**config.mk**
```make
export PLATFORM = ihp-sg13g2
export DESIGN_NAME = can_reg_write_arbiter
export DESIGN_NICKNAME = d
export VERILOG_FILES = /design/src/rtl/can_reg_arb_pkg.sv /design/src/rtl/can_reg_arb_decode.sv /design/src/rtl/can_reg_write_arbiter.sv
export SDC_FILE = /design/constraint.sdc
export NUM_CORES = 1
export LEC_CHECK = 0
export BUFFER_PORTS_ARGS = -buffer_cell sg13g2_buf_2
export CAP_MARGIN = 5
export CORE_MARGIN = 20
export CORE_UTILIZATION = 31
export DETAILED_ROUTE_END_ITERATION = 12
export HOLD_SLACK_MARGIN = 0.02
export PLACE_DENSITY = 0.45
export SYNTH_ARGS = -nofsm -noshare
export SYNTH_HDL_FRONTEND = slang
export SYNTH_SLANG_ARGS = --single-unit
export TNS_END_PERCENT = 10
```
**constraint.sdc**
```tcl
create_clock -name clk -period 1.9 [get_ports clk]
set_input_delay 0.095 -clock clk [delete_from_list [all_inputs] [get_ports clk]]
set_output_delay 0.095 -clock clk [all_outputs]
set_load 0.005 [all_outputs]
```
**src/rtl/can_reg_arb_pkg.sv**
```systemverilog
// Shared types for the CAN register write-port arbiter.
package can_reg_arb_pkg;

    typedef enum logic {
        H_IDLE,
        H_PEND
    } host_state_t;

    typedef enum logic [2:0] {
        SRC_NONE,
        SRC_CORE_PEND,
        SRC_HOST_FORCE,
        SRC_CORE,
        SRC_HOST
    } grant_src_t;

endpackage

```
**src/rtl/can_reg_arb_decode.sv**
```systemverilog
// Register index to one-hot write-enable decode with range flag.
module can_reg_arb_decode #(
    parameter int unsigned NREGS = 8,
    parameter int unsigned AW    = 3
) (
    input  logic [AW-1:0]    addr,
    output logic [NREGS-1:0] onehot,
    output logic             in_range
);

    always_comb begin
        onehot = '0;
        for (int unsigned i = 0; i < NREGS; i++) begin
            onehot[i] = (32'(addr) == i);
        end
        in_range = (32'(addr) < NREGS);
    end

endmodule

```
**src/rtl/can_reg_write_arbiter.sv**
```systemverilog
// Arbitrates the register-bank write port between the host interface and the
// CAN core, with reset-mode write protection and a host starvation limit.
module can_reg_write_arbiter
    import can_reg_arb_pkg::*;
#(
    parameter int unsigned      WIDTH     = 8,
    parameter int unsigned      NREGS     = 8,
    parameter int unsigned      AW        = 3,
    parameter int unsigned      MAX_WAIT  = 3,
    parameter logic [NREGS-1:0] PROT_MASK = '0
) (
    input  logic             clk,
    input  logic             rst,
    input  logic             reset_mode,
    input  logic             host_req,
    input  logic [AW-1:0]    host_addr,
    input  logic [WIDTH-1:0] host_wdata,
    output logic             host_ack,
    output logic             host_err,
    input  logic             core_stb,
    input  logic [AW-1:0]    core_addr,
    input  logic [WIDTH-1:0] core_wdata,
    output logic [NREGS-1:0] reg_we,
    output logic [WIDTH-1:0] reg_wdata
);

    localparam int unsigned WCW = $clog2(MAX_WAIT + 1);

    host_state_t      state_q, state_d;
    logic [AW-1:0]    hbuf_addr_q, hbuf_addr_d;
    logic [WIDTH-1:0] hbuf_data_q, hbuf_data_d;
    logic [WCW-1:0]   wait_cnt_q, wait_cnt_d;
    logic             cp_valid_q, cp_valid_d;
    logic [NREGS-1:0] cp_we_q, cp_we_d;
    logic [WIDTH-1:0] cp_data_q, cp_data_d;
    logic [NREGS-1:0] reg_we_q, reg_we_d;
    logic [WIDTH-1:0] reg_wdata_q, reg_wdata_d;
    logic             host_ack_q, host_ack_d;
    logic             host_err_q, host_err_d;

    logic [AW-1:0]    host_sel_addr;
    logic [WIDTH-1:0] host_sel_data;
    logic [NREGS-1:0] h_onehot, c_onehot;
    logic             h_in_range, c_in_range;
    logic             h_capture, h_legal, h_cand, h_illegal, h_forced, c_valid;
    grant_src_t       grant;

    // While pending the buffered request is arbitrated; in idle the live bus is.
    assign host_sel_addr = (state_q == H_PEND) ? hbuf_addr_q : host_addr;
    assign host_sel_data = (state_q == H_PEND) ? hbuf_data_q : host_wdata;

    can_reg_arb_decode #(.NREGS(NREGS), .AW(AW)) u_host_dec (
        .addr     (host_sel_addr),
        .onehot   (h_onehot),
        .in_range (h_in_range)
    );

    can_reg_arb_decode #(.NREGS(NREGS), .AW(AW)) u_core_dec (
        .addr     (core_addr),
        .onehot   (c_onehot),
        .in_range (c_in_range)
    );

    // The ack cycle masks host_req so a still-held request is not re-captured.
    always_comb begin
        h_capture = (state_q == H_IDLE) && host_req && !host_ack_q;
        h_legal   = h_in_range && (((h_onehot & PROT_MASK) == '0) || reset_mode);
        h_cand    = (state_q == H_PEND) || (h_capture && h_legal);
        h_illegal = h_capture && !h_legal;
        c_valid   = core_stb && c_in_range;
        h_forced  = (state_q == H_PEND) && (wait_cnt_q == WCW'(MAX_WAIT)) && !cp_valid_q;

        if (cp_valid_q)    grant = SRC_CORE_PEND;
        else if (h_forced) grant = SRC_HOST_FORCE;
        else if (c_valid)  grant = SRC_CORE;
        else if (h_cand)   grant = SRC_HOST;
        else               grant = SRC_NONE;
    end

    always_comb begin
        state_d     = state_q;
        hbuf_addr_d = hbuf_addr_q;
        hbuf_data_d = hbuf_data_q;
        wait_cnt_d  = wait_cnt_q;
        cp_valid_d  = 1'b0;
        cp_we_d     = cp_we_q;
        cp_data_d   = cp_data_q;
        reg_we_d    = '0;
        reg_wdata_d = '0;
        host_ack_d  = 1'b0;
        host_err_d  = 1'b0;

        unique case (grant)
            SRC_CORE_PEND: begin
                reg_we_d    = cp_we_q;
                reg_wdata_d = cp_data_q;
            end
            SRC_HOST_FORCE, SRC_HOST: begin
                reg_we_d    = h_onehot;
                reg_wdata_d = host_sel_data;
                host_ack_d  = 1'b1;
            end
            SRC_CORE: begin
                reg_we_d    = c_onehot;
                reg_wdata_d = core_wdata;
            end
            default: ;
        endcase

        // A losing core strobe parks in the slot; a committing slot may reload.
        if (c_valid && (grant != SRC_CORE)) begin
            cp_valid_d = 1'b1;
            cp_we_d    = c_onehot;
            cp_data_d  = core_wdata;
        end

        if (h_capture) begin
            hbuf_addr_d = host_addr;
            hbuf_data_d = host_wdata;
        end

        if (h_illegal) begin
            host_ack_d = 1'b1;
            host_err_d = 1'b1;
            wait_cnt_d = '0;
        end else if ((grant == SRC_HOST) || (grant == SRC_HOST_FORCE)) begin
            state_d    = H_IDLE;
            wait_cnt_d = '0;
        end else if (h_cand) begin
            state_d = H_PEND;
            if (wait_cnt_q != WCW'(MAX_WAIT)) wait_cnt_d = wait_cnt_q + 1'b1;
        end
    end

    always_ff @(posedge clk) begin
        if (!rst) begin
            state_q     <= H_IDLE;
            hbuf_addr_q <= '0;
            hbuf_data_q <= '0;
            wait_cnt_q  <= '0;
            cp_valid_q  <= 1'b0;
            cp_we_q     <= '0;
            cp_data_q   <= '0;
            reg_we_q    <= '0;
            reg_wdata_q <= '0;
            host_ack_q  <= 1'b0;
            host_err_q  <= 1'b0;
        end else begin
            state_q     <= state_d;
            hbuf_addr_q <= hbuf_addr_d;
            hbuf_data_q <= hbuf_data_d;
            wait_cnt_q  <= wait_cnt_d;
            cp_valid_q  <= cp_valid_d;
            cp_we_q     <= cp_we_d;
            cp_data_q   <= cp_data_d;
            reg_we_q    <= reg_we_d;
            reg_wdata_q <= reg_wdata_d;
            host_ack_q  <= host_ack_d;
            host_err_q  <= host_err_d;
        end
    end

    assign reg_we    = reg_we_q;
    assign reg_wdata = reg_wdata_q;
    assign host_ack  = host_ack_q;
    assign host_err  = host_err_q;

endmodule

```
==> Word level (Yosys, flattened, before mapping) <==
Index checks and enable logic that the tools add are counted.
{ "totals": {"regBits": 48, "out_inout_bits": 18, "wordCells": 58} }
{ "op_classes": {"add_sub_neg": 1, "eq_ne": 21, "n_mux": 10, "bitwise": 2, "reduce_logical": 14} }
{ "op_table": {"columns": ["op", "count"], "rows": [
  ["$pmux 8 s3", 2],
  ["$eq 3x3->1 const B", 9],
  ["$eq 3x2->1 const B", 6],
  ["$mux 3", 5],
  ["$eq 3x1->1 const B", 3],
  ["$mux 8", 1],
  ["$logic_not 3->1", 2],
  ["$logic_and 1x1->1", 5],
  ["$reduce_or 2->1", 2],
  ["$ne 3x2->1 const B", 1],
  ["$add 2x1->2 const B", 1],
  ["$eq 2x2->1 const B", 1],
  ["$logic_not 1->1", 2],
  ["$logic_or 1x1->1", 2],
  ["$mux 1", 2],
  ["$ne 2x2->1 const B", 1],
  ["$not 1->1", 2],
  ["$reduce_and 2->1", 1]
]} }

==> Longest topological paths before layout <==
{ "logic_depth": {"depth_word": 11, "depth_mapped": 6, "ltp_nobuf": 4} }

==> Cells and area by module <==
Synthesis repeated with hierarchy kept, for this count alone.
{ "hier_totals": {"cells_unflattened": 271, "area_unflattened_um2": 4626.1} }
{ "modules_own_cells": {"columns": ["mod", "instances", "cells_per_inst", "area_per_inst_um2"], "rows": [
  ["can_reg_write_arbiter", 1, 243, 4292.2],
  ["can_reg_arb_decode", 2, 14, 166.9]
]} }

==> Worst setup path before layout <==
Ideal clock, no wire load.
{ "synth_timing": {"kind": "reg2reg", "startpoint": "register state_q", "endpoint": "register reg_we_q[1] (netlist: reg_we[1])", "setup_ns": 0.131, "t_arrival_ns": 0.861, "required_time_ns": 1.769, "path_slack_ns": 0.909, "path_stages_with_launch": 7, "path_buffers": 2, "synth_period_minus_slack_ns": 0.991, "cell_sequence": "dfrbpq_1 nand3_1 buf_4 a221oi_1 buf_2 nand3_1 a21oi_1"} }
{ "synth_between": {"elab_chain_len": 11} }
{ "synth_rtl": {"columns": ["item", "line", "text"], "rows": [
  ["from (decl)", "can_reg_write_arbiter.sv:29", "host_state_t state_q, state_d;"],
  ["from (signal assigned)", "can_reg_write_arbiter.sv:149", "state_q <= state_d;"],
  ["$not 1->1", "can_reg_write_arbiter.sv:66", "h_capture = (state_q == H_IDLE) && host_req && !host_ack_q;"],
  ["$logic_and 1x1->1 (2 in series)", "can_reg_write_arbiter.sv:66", null],
  ["$logic_or 1x1->1", "can_reg_write_arbiter.sv:68", "h_cand = (state_q == H_PEND) || (h_capture && h_legal);"],
  ["$mux 3", "can_reg_write_arbiter.sv:76", "else if (h_cand) grant = SRC_HOST;"],
  ["$mux 3", "can_reg_write_arbiter.sv:75", "else if (c_valid) grant = SRC_CORE;"],
  ["$mux 3", "can_reg_write_arbiter.sv:74", "else if (h_forced) grant = SRC_HOST_FORCE;"],
  ["$mux 3", "can_reg_write_arbiter.sv:73", "if (cp_valid_q) grant = SRC_CORE_PEND;"],
  ["$eq 3x3->1 / $eq 3x2->1 (equally long branches)", "can_reg_write_arbiter.sv:93", "unique case (grant)"],
  ["$reduce_or 2->1", "can_reg_write_arbiter.sv:93", null],
  ["$pmux 8 s3 *", "can_reg_write_arbiter.sv:93", null],
  ["to (signal assigned)", "can_reg_write_arbiter.sv:156", "reg_we_q <= reg_we_d;"],
  ["to (decl)", "can_reg_write_arbiter.sv:36", "logic [NREGS-1:0] reg_we_q, reg_we_d;"]
]} }
Mark *: on every way between the ends. The rest lies on a longest branch, timed or not.
A chain may end at the register's enable or synchronous reset.

==> Worst setup path after layout <==
{ "layout_timing": {"startpoint": "register state_q", "endpoint": "register reg_we_q[4] (netlist: reg_we[4])"} }
Same word-level chain as after synthesis.

==> impl_results.md <==
* Vias per Instance at 5.449
* MaxCap Viol Count at 0
* Drt pass-1 iters at 4
* Class of the worst hold path: in -> reg
* Nets at 421
* Arr. time, crit path at 1450 ps
* First-pass GRT wire length at about 14,000 um
* Hold path cells at 3
* Flop2flop setup slack at around 550 ps
* Initial core utilization at 31.88%
* Tapcells at 0
* Post-CTS sizing at 0
* Fin. max-slew vios at 0
* Hold Vio Cnt, Final at 0
* Setup ws final at 547.1 ps
* Drt drc at 0
* FF+latch area at 0.002351 mm2
* #FFs+latches synth at 48
* Via Count at between 2,000 and 2,500
* Multi-input gate area at 0.001894 mm2
* Vias in the first global route at ~2,200
* Pwr dens at 368.6 mW/mm2
* Vert. Die Dim at 160.0 um
* Syn avg cell area at 15.78 um2
* Req. time, crit path at 2000 ps
* Worst reg2reg path startpoint: state_q
* DIE AREA at 0.02560 mm2
* Antenna cell count at 0
* Leak at 547.3 nW
* Rows at 31
* DRT antenna net count at 0
* Synth unique cells at 26
* CTS tree: built
* Die width at 160.0 um
* Area growth syn-to-layout at 20.89%
* Worst Hold End: hbuf_data_q[1]
* Hold Crit Start: host_wdata[1]
* Share of cells above drive strength 1 at 13.52%
* Fillers at between 900 and 1,000
* Setup TNS at 0 ps
* # hold bufs at CTS at 0
* Min Tclk post-route at 1353 ps
* Longest Clk Path Bufs at 2
* CTS HTree Levels at 3
* All-Layer GR Usage at between 5 and 6%
* Capture point of the worst reg-to-reg path: reg_we[4]
* Hold Slack at 37.22 ps
* TritonCTS Buffers at 9
* Core area at 0.01401 mm2
* # IOs at 45
* Largest net degree at the start of global routing at 9
* Crit-path max FO at 8
* Synth Instances at 283
* Slew HR at 82.38%
* DRT iter0 DRCs at 105
* Crit Path Category: reg -> reg
* Post-DR wirelength/cell at ~23 um
* Worst Clk Skew at 5.484 ps
* Final WL at 9069 um
* CTS Root Buffer Type: buf_4
* Worst-Skew Late Latency at ~230 ps
* Pins over their fanout limit at 0
* Sequential fraction of the synthesis area at 52.67%
* Total gr overflow at 0
* GPL Wtd Cong at 0.4870
* Crit. End Element: flip-flop
* Initial antenna violation count at 0
* IO buf count at 42
* Post CTS Setup Buffer Count at 0
* Final setup violation count at 0
* Ys Warns at 1
* Outcome: complete, no violations
* Clock slew at reported path FFs at around 50 ps
* Worst R2R Path Depth at 6
* Place WS at 526.5 ps
* Slew at the pin closest to its max-slew limit at about 440 ps
* Crit start category: flip-flop
* DP Wirelength at 7083 um
* Synthesized area at 0.004465 mm2
* # clock sinks at 48
* Final period utilization at between 70% and 80%
* Peak VDD IR at 14.73 mV
* Fmax at 0.7392 GHz
* RSZ-0062 raised after global routing: no
## through the flow
step	utilization, %	std cells	instance area (um2)	power (mW)
3_3_place_gp	37.38	381	5235	1.613
2_1_floorplan	-	330	4806	1.541
6_report	38.54	392	5398	1.990
3_5_place_dp	37.38	381	5235	1.612
5_1_grt	38.54	392	5398	2.079
4_1_cts	38.31	390	5365	2.014
## worst max path at each step
stage / start / endpoint / slack (ps) / cells past startpoint
5_1_grt: state_q / reg_we[4] / 350 / 6
6_report: state_q / reg_we[4] / 550 / 6
3_5_place_dp: state_q / reg_we[4] / 530 / 6
3_3_place_gp: state_q / reg_we[4] / 530 / 6
2_1_floorplan: state_q / reg_we[1] / 910 / 6
4_1_cts: state_q / reg_we[4] / 510 / 6
## cell families after synthesis
family | count (synthesis) | synth area share (%)
AO/OA/AOI/OAI | 87 | 18.72
buffers and inverters | 27 | 4.592
multiplexers | 2 | 0.8128
other | 2 | 0.3251
flip-flops | 48 | 52.67
AND/OR/NAND/NOR | 117 | 22.88
## worst max-delay path: stages (launching register included)
cell	delay [ps]
dfrbpq_1	240
buf_1	160
inv_1	100
a221oi_1	350
buf_2	210
nand3_1	90
a21oi_1	80
## sequential cells by signal, summed over array words and instances (netlist names), 2 cells and up
signal	flops
hbuf_addr_q	3
reg_we	8
cp_data_q	8
wait_cnt_q	2
reg_wdata	8
cp_we_q	8
hbuf_data_q	8
## cell usage after synthesis, drive strengths merged
cell type,instances,area [um2]
a21oi,52,477.2
dfrbpq,48,2351
nand2,46,333.8
buf,21,172.4
nand3,20,181.4
a22oi,16,173.6
nand2b,16,145.2
o21ai,16,145.2
and3,7,88.91
nor2,7,50.80
inv,6,32.66
nand3b,6,76.20
nor2b,5,45.36
nor3,4,36.29
and2,3,27.22
a21o,2,25.40
mux2,2,36.29
a221oi,1,14.52
and4,1,14.52
nand4,1,10.89
nor4,1,10.89
tiehi,1,7.258
tielo,1,7.258
## cell usage in the layout, fill, tap and decap left out, drive strengths merged
cell	synthesis	final
and3	7	7
dfrbpq	48	48
nor4	1	1
tiehi	1	48
buf	21	81
dlygate4sd3	0	2
nor2	7	7
inv	6	6
o21ai	16	16
nor2b	5	5
nor3	4	4
and2	3	3
nand4	1	1
a221oi	1	1
nand2b	16	16
a21oi	52	52
mux2	2	2
a21o	2	2
nand3	20	20
nand3b	6	6
tielo	1	1
and4	1	1
a22oi	16	16
nand2	46	46
## power breakdown
| part | total, mW | switching, mW | internal [mW] |
|---|---|---|---|
| Combinational | 0.177 | 0.106 | 0.0713 |
| Clock | 0.395 | 0.220 | 0.174 |
| Sequential | 1.42 | 0.0117 | 1.41 |
| Total | 1.99 | 0.338 | 1.65 |
## area by class of cell
cell class                      instances  area share (%)
Clock buffer                            9           2.420
Multi-Input combinational cell        206           35.09
Sequential cell                        48           43.56
Inverter                                6          0.6050
Timing Repair Buffer                   74           11.73
Tie cell                               49           6.588
## routing by layer
layer | GRT usage [%] | routed length, um | vias up
Metal1 | - | - | 1193
Metal2 | 12.05 | 4681 | 919
Metal3 | 8.364 | 4286 | 24
Metal4 | 0 | 101 | 0
Metal5 | 0 | 0 | -
Power figures use the tool's default switching activity.
